**src/rtl/shifter_pkg.sv**
```systemverilog
// Shared constants for the ALU shift/scale stage.
package shifter_pkg;

   localparam logic DIR_LEFT  = 1'b0;
   localparam logic DIR_RIGHT = 1'b1;

   localparam int unsigned ALU_WIDTH = 8;

endpackage

```
**src/rtl/shifter.sv**
```systemverilog
// Parallel-load, bidirectional logical shift register with zero fill.
// Reset beats load, load beats shift; y is the register itself.
module shifter
   import shifter_pkg::*;
#(
   parameter int unsigned WIDTH = ALU_WIDTH
) (
   input  logic             clk,
   input  logic             rst,
   input  logic             dir,
   input  logic             inp,
   input  logic [WIDTH-1:0] a,
   output logic [WIDTH-1:0] y
);

   logic [WIDTH-1:0] r_q, r_d;

   function automatic logic [WIDTH-1:0] shift_next(input logic [WIDTH-1:0] cur,
                                                   input logic             d,
                                                   input logic             ld,
                                                   input logic [WIDTH-1:0] din);
      if (ld) begin
         return din;
      end else if (d == DIR_LEFT) begin
         return {cur[WIDTH-2:0], 1'b0};
      end else begin
         return {1'b0, cur[WIDTH-1:1]};
      end
   endfunction

   always_comb begin
      r_d = shift_next(r_q, dir, inp, a);
   end

   always_ff @(posedge clk) begin
      if (rst) begin
         r_q <= '0;
      end else begin
         r_q <= r_d;
      end
   end

   assign y = r_q;

endmodule

```
**config.mk**
```make
export PLATFORM = ihp-sg13g2
export DESIGN_NAME = shifter
export DESIGN_NICKNAME = d
export VERILOG_FILES = /design/src/rtl/shifter_pkg.sv /design/src/rtl/shifter.sv
export SDC_FILE = /design/constraint.sdc
export NUM_CORES = 1
export LEC_CHECK = 0
export ABC_CLOCK_PERIOD_IN_PS = 1020
export BUFFER_PORTS_ARGS = -buffer_cell sg13g2_buf_2
export CAP_MARGIN = 25
export CORE_AREA = 22 22 85 88
export DETAILED_ROUTE_END_ITERATION = 8
export DIE_AREA = 0 0 107 110
export GPL_ROUTABILITY_DRIVEN = 1
export PLACE_DENSITY_LB_ADDON = 0.1
export SYNTH_ARGS = -nofsm -noshare
export SYNTH_HDL_FRONTEND = slang
export SYNTH_SLANG_ARGS = --single-unit
export TNS_END_PERCENT = 1
```
**constraint.sdc**
```tcl
create_clock -name clk -period 1.02 [get_ports clk]
set_clock_uncertainty 0.05 [all_clocks]
set_input_delay 0.204 -clock clk [delete_from_list [all_inputs] [get_ports clk]]
set_output_delay 0.204 -clock clk [all_outputs]
set_load 0.03 [all_outputs]
```
### After elaboration in Yosys (flattened, before gate mapping)

Index checks and enable logic that the tools add are counted.
Widths: inputs -> output; s select.

* mux-type cells: 2

Operators by type and width (count)
* $mux 8: 2

* bits in registers: 8
* input bits: 12
* output and inout bits: 8
* word-level logic and storage cells: 3

### Longest topological paths before layout

Gate-level depths: netlist of run 1.

* depth after elaboration: 2
* gate-level depth with buffers: 4

### Worst setup path before layout of run 1

Ideal clock, no wire load.

* path type: in2reg
* start point: input port dir
* end point: register r_q[5], in the netlist y[5]
* arrival: 0.521 ns
* required time: 0.851 ns
* setup slack: 0.330 ns
* cell stages on the path: 4
* cell sequence: buf_16 > mux2_1 > o21ai_1 > nor2_1

* word-level cells in the longest chain between the ends: 2

RTL lines
* start: declaration: RTL line shifter.sv:10 `input logic dir,`
* $mux 8: RTL line shifter.sv:24 `end else if (d == DIR_LEFT) begin`
* $mux 8: RTL line shifter.sv:22 `if (ld) begin`
* end signal: assignment: RTL line shifter.sv:39 `r_q <= r_d;`
* end: declaration: RTL line shifter.sv:16 `logic [WIDTH-1:0] r_q, r_d;`

Every way passes these cells.
A chain may end at the register's enable or synchronous reset.

### Worst setup path in the final report of run 1

* start point: register r_q[6], in the netlist y[6]
* end point: output port y[6]

RTL lines
* end: declaration: RTL line shifter.sv:13 `output logic [WIDTH-1:0] y`

No word-level cell between the ends.

==> results of run 1 <==
-- metrics by stage --
stage | cell area (um2) | setup slack, ns | hold WS [ns] | util [%]
after floorplan | 824 | 0.330 | 0.210 | -
final | 980 | 0.262 | 0.191 | 24.2
after global placement | 953 | 0.193 | 0.274 | 23.6
after CTS | 980 | 0.237 | 0.196 | 24.2
after detailed placement | 953 | 0.207 | 0.270 | 23.6
after global routing | 980 | 0.215 | 0.199 | 24.2
-- cell usage in the layout (no fill, tap or decap), drive strengths merged --
cell    synthesis  routed
o21ai           6       6
buf             2      24
tiehi           1       8
nor2            9       9
nand2b          6       6
a22oi           2       2
nor2b           1       1
mux2            6       6
dfrbpq          8       8
-- metal layers --
| layer | vias to the layer above | share of wire, % |
|---|---|---|
| Metal5 | - | 0 |
| Metal4 | 0 | 0 |
| Metal1 | 195 | - |
| Metal2 | 126 | 53 |
| Metal3 | 0 | 47 |
-- power by group --
part	internal [uW]	total (uW)	switching [uW]
Clock	58.1	125	66.6
Combinational	46.8	98.5	51.7
Sequential	445	454	9.24
-- path summary, 6_finish.rpt --
check                       start         endpoint  slack [ns]  cells past startpoint
setup / recovery  y[6]$_SDFF_PP0_             y[6]        0.26                      1
hold / removal                rst  y[4]$_SDFF_PP0_        0.19                      2
setup reg to reg  y[6]$_SDFF_PP0_  y[5]$_SDFF_PP0_        0.39                      3
hold reg to reg   y[1]$_SDFF_PP0_  y[0]$_SDFF_PP0_        0.28                      2
-- area by class of cell --
type                    instances  area (um2)
repair buffers                 21         189
fillers                       305        3060
multi-input cells              30         314
flip-flops and latches          8         392
clock buffers                   3        27.2
tie cells                       8        58.1
-- cells in the mapped netlist (all sizes together) --
| cell type | n |
|---|---|
| tiehi | 1 |
| nand2b | 6 |
| o21ai | 6 |
| nor2b | 1 |
| buf | 2 |
| dfrbpq | 8 |
| mux2 | 6 |
| a22oi | 2 |
| nor2 | 9 |
-- cell families (layout without fill, tap and decap cells) --
family | count (synthesis) | in the layout | synth area share [%]
AOI/OAI and AO/OA | 8 | 8 | 9.85
and+or+nand+nor | 16 | 16 | 16.7
DFF | 8 | 8 | 50.7
other | 1 | 8 | 0.939
buffers and inverters | 2 | 24 | 7.75
muxes | 6 | 6 | 14.1
==> results.md, run 1 <==
- Vias in the first global route: 380
- Row count: 17
- Hold buffers post-CTS: 0
- Share of post-route cells with drive strength above 1: 32.9%
- Final wirelength: 1.71 mm
- Initial antenna violation count: 0
- Antenna diodes: 0
- Final #Nets: 84
- DR pass1 iterations: 3
- CP bufs+invs: 1
- Synth area leader: dfrbpq_1
- Number of flip-flops in the largest register: 8
- Vias/cell: 4.59
- Clk Latency, worst-skew pair: 0.15 ns
- Worst Hold Class: in2reg
- Critical Path End Type: output pin
- Wire per inst: 24.5 um
- Synth top area share: 50.7%
- Ys Warns: 1
- Core footprint: 0.00404 mm2
- DR vias: 321
- Post-CTS sizing: 0
- Metal4 WL: 0 um
- Largest net degree at the start of global routing: 9
- Top delay family on crit path: flip-flops
- Tap Cells: 0
- Max-cap violations: 0
- Cells after Synth: 41
- Post-route clock period utilization: 74.3%
- Synth-to-Final Area Change: 26.8%
- Worst path arrival time: 0.50 ns
- Peak supply drop: 2.11 mV
- Synth Register Bits: 8
- TritonCTS clock tree: done
- Most used routing layer: Metal2
- Overall Global Routing Usage: 2.20%
- Die height: 110 um
- Max-slew violations: 0
- Worst-path maximum fanout: 3
- Cells after DPL: 67
- Detailed placer's ending HPWL: 1.41 mm
- Normalized max-slew margin: 95.5%
- Synth area leaders: dfrbpq_1 (51%), mux2_1 (14%), nor2_1 (8.5%)
- WS Path Type: reg2out
- Final setup violation count: 0
- TNS Setup: 0 ns
- Drc violations: 0
- CTS buffer count: 3
- Metal2 Usage GRT: 5.43%
- First-pass GRT wire length: 2.56 mm
- PwrDens: 692 mW/mm2
- CTS max path bufs: 2
- Remaining global-route overflow: 0
- Final std cells w/o fill: 70
- Total power draw: 678 uW
- Syn avg cell area: 18.9 um2
- Sink Count: 8
- Top-Level Pins: 20
- Clk slew on worst S/H paths: 0.05 ns
- Metal4 usage: 0%
- Starting Density: 19.1%
- Cell area after synthesis: 773 um2
- Slowest Stage Delay on Critical Path: 0.22 ns
- RSZ-0062 raised after global routing: false
- Worst endpoint required time: 0.77 ns
- Htree depth: 1
- Final Hold Viols: 0
- CP cell instances: buf_2
- Post-synth cell types: 10
- Metal3 Wirelength: 809 um
- DRT antenna net count: 0
- Slowest cell on the critical path: dfrbpq_1
- Metal2 wire length: 905 um
- Initial DRC Count: 9
- Fmax: 1320 MHz
- Post-CTS Setup Inserts: 0
- Die area: 0.0118 mm2
- IO Port Bufs: 19
- Worst-margin pin slew: 0.112 ns
- Clock root buffer: buf_2
- Final min period: 0.758 ns
- Register area share after synthesis: 50.7%
- Die X: 107 um
- Leakage power figure: 0.191 uW
- Max-fanout violation count: 0
- Status: finished, final reports clean
- GR Util Metal3: 3.57%
- GPL Wtd Cong: 0.472
- Crit start category: flop
(Power assumes the default switching activity.)
==> inputs of run 2 (changes only) <==
--- a/config.mk
+++ b/config.mk
@@ -5,7 +5,7 @@
 export SDC_FILE = /design/constraint.sdc
 export NUM_CORES = 1
 export LEC_CHECK = 0
-export ABC_CLOCK_PERIOD_IN_PS = 1020
+export ABC_CLOCK_PERIOD_IN_PS = 800
 export BUFFER_PORTS_ARGS = -buffer_cell sg13g2_buf_2
 export CAP_MARGIN = 25
 export CORE_AREA = 22 22 85 88
==> constraint.sdc (replaced) <==
create_clock -name clk -period 0.8 [get_ports clk]
set_clock_uncertainty 0.05 [all_clocks]
set_input_delay 0.16 -clock clk [delete_from_list [all_inputs] [get_ports clk]]
set_output_delay 0.16 -clock clk [all_outputs]
set_load 0.03 [all_outputs]
==> run 2 against run 1 <==
Flip-flop and latch count unchanged. Non-clock buffer count unchanged. Register-to-register slack got worse by 0.22 ns.
==> results.md, run 2 (synthesis results as in run 1) <==
- Top-Level Pins: 20 (unchanged)
- Core footprint: 0.00404 mm2 (unchanged)
- Worst endpoint required time: 0.59 ns (was 0.77 ns)
- Status: finished, final reports clean (unchanged)
- Clk slew on worst S/H paths: 0.05 ns (about the same)
- Worst-margin pin slew: 0.101 ns (was 0.112 ns)
- Hold Path End: y[6]$_SDFF_PP0_ (was y[4]$_SDFF_PP0_)
- Worst path arrival time: 0.50 ns (about the same)
- Overall Global Routing Usage: 2.24% (was 2.20%)
- CTS max path bufs: 2 (unchanged)
- CP cell instances: buf_2 (unchanged)
- Max-slew violations: 0 (unchanged)
- Htree depth: 1 (unchanged)
- NetSw: 164 uW (was 127 uW)
- DR vias: 318 (was 321)
- Hold wc startpoint: rst (unchanged)
- Final #Nets: 84 (unchanged)
- TNS Setup: 0 ns (unchanged)
- Post-layout util: 24.6% (was 24.2%)
- Metal4 WL: 0 um (unchanged)
- Fmax: 1410 MHz
- R2R Setup Slk: 0.17 ns (was 0.39 ns)
- Drc violations: 0 (unchanged)
- Max-fanout violation count: 0 (unchanged)
- Final min period: 0.711 ns
- Post-route cell area: 994 um2 (was 980 um2)
- Worst slack, placed: 0.0214 ns (was 0.207 ns)
- Worst Hold Class: in2reg (unchanged)
- Peak supply drop: 2.72 mV (was 2.11 mV)
- Sw frac: 18.9% (was 18.8%)
- Die area: 0.0118 mm2 (unchanged)
- PwrDens: 874 mW/mm2 (was 692 mW/mm2)
- Flop pwr share: 66.7% (was 67.0%)
- Number of flip-flops in the largest register: 8 (unchanged)
- Total internal power: 705 uW (was 550 uW)
- Commonest cells after routing, fill and taps aside: buf_2 (22), nor2_1 (9), dfrbpq_1 (8), tiehi (8) (was buf_2 (23), nor2_1 (9), dfrbpq_1 (8), tiehi (8))
- Wire per inst: 25.0 um (was 24.5 um)
- IO Port Bufs: 19 (unchanged)
- CP bufs+invs: 1 (unchanged)
- Tap Cells: 0 (unchanged)
- WS Path Type: reg2out (unchanged)
- Starting Density: 19.1% (unchanged)
- Critical Path End Type: output pin (unchanged)
- Synth-to-Final Area Change: 28.6% (was 26.8%)
- Top delay family on crit path: flip-flops (unchanged)
- Slowest cell on the critical path: dfrbpq_1 (unchanged)
- Metal3 Wirelength: 793 um (was 809 um)
- Post-CTS sizing: 0 (unchanged)
- CTS buffer count: 3 (unchanged)
- RSZ-0062 raised after global routing: false (unchanged)
- Leading cell type in the layout, fill and taps excluded: buf_2 (unchanged)
- Final Hold Viols: 0 (unchanged)
- Final setup violation count: 0 (unchanged)
- Slowest Stage Delay on Critical Path: 0.22 ns (about the same)
- First-pass GRT wire length: 2.61 mm (was 2.56 mm)
- Vias/cell: 4.54 (was 4.59)
- Share of post-route cells with drive strength above 1: 32.9% (unchanged)
- DRT antenna net count: 0 (unchanged)
- Clk pwr share: 18.4% (about the same)
- Sink Count: 8 (unchanged)
- Metal2 wire length: 959 um (was 905 um)
- Leakage power figure: 0.191 uW (about the same)
- DR pass1 iterations: 2 (was 3)
- Reg-to-reg critical path endpoint: y[2]$_SDFF_PP0_ (was y[5]$_SDFF_PP0_)
- TritonCTS clock tree: done (unchanged)
- Worst-path maximum fanout: 3 (unchanged)
- GPL Wtd Cong: 0.472 (about the same)
- Row count: 17 (unchanged)
- Crit start category: flop (unchanged)
- Die height: 110 um (unchanged)
- Hold Crit Depth: 2 (unchanged)
- Logic pwr share: 14.9% (was 14.5%)
- Critical path origin: y[2]$_SDFF_PP0_ (was y[6]$_SDFF_PP0_)
- Max-cap violations: 0 (unchanged)
- Placed cell area: 967 um2 (was 953 um2)
- Remaining global-route overflow: 0 (unchanged)
- Worst R2R Start: y[3]$_SDFF_PP0_ (was y[6]$_SDFF_PP0_)
- Hold buffers post-CTS: 0 (unchanged)
- Initial DRC Count: 12 (was 9)
- Post-route clock period utilization: 88.9%
- Clock root buffer: buf_2 (unchanged)
- Min setup slack post-route: 0.0890 ns (was 0.262 ns)
- Initial antenna violation count: 0 (unchanged)
- Cells on worst reg2reg path: 3 (unchanged)
- Total power draw: 869 uW (was 678 uW)
- Largest net degree at the start of global routing: 9 (unchanged)
- Die X: 107 um (unchanged)
- Clk Latency, worst-skew pair: 0.15 ns (about the same)
- Final wirelength: 1.75 mm (was 1.71 mm)
- Vias in the first global route: 404 (was 380)
- Post-CTS Setup Inserts: 0 (unchanged)
- Normalized max-slew margin: 96.0% (was 95.5%)
- Antenna diodes: 0 (unchanged)
## run 2: per-layer routing
layer   track usage [%]  vias to the layer above  share of wire (%)
Metal2             5.51                      121                 55
Metal3             3.63                        0                 45
Metal4                0                        0                  0
Metal1                -                      197                  -
Metal5                0                        -                  0
## run 2: area by class of cell
type | instances | area [um2]
timing repair buffer | 21 | 203
multi-input combinational | 30 | 314
fill | 300 | 3050
sequential | 8 | 392
clock buffer | 3 | 27.2
tie | 8 | 58.1
## run 2: worst max path at each step
stage / to / slack [ns] / depth (start not counted)
floorplan: y[5]$_SDFF_PP0_ / 0.14 / 3
global placement: y[5]$_SDFF_PP0_ / 0.02 / 4
detailed placement: y[2]$_SDFF_PP0_ / 0.02 / 4
CTS: y[2] / 0.06 / 1
global route: y[6] / 0.04 / 1
finish: y[2] / 0.09 / 1
## run 2: metrics by stage
stage                     std cells  hold slack [ns]
after floorplan                  48            0.166
after global placement           67            0.276
after detailed placement         67            0.278
after CTS                        70            0.147
after global routing             70            0.155
final                            70            0.145
## run 2: power groups by stage
stage | clock [uW] | sequential [uW] | combinational (uW)
floorplan | 0 | 607 | 63.6
global placement | 0 | 588 | 133
detailed placement | 0 | 588 | 131
CTS | 170 | 580 | 132
global route | 185 | 581 | 143
finish | 160 | 579 | 130
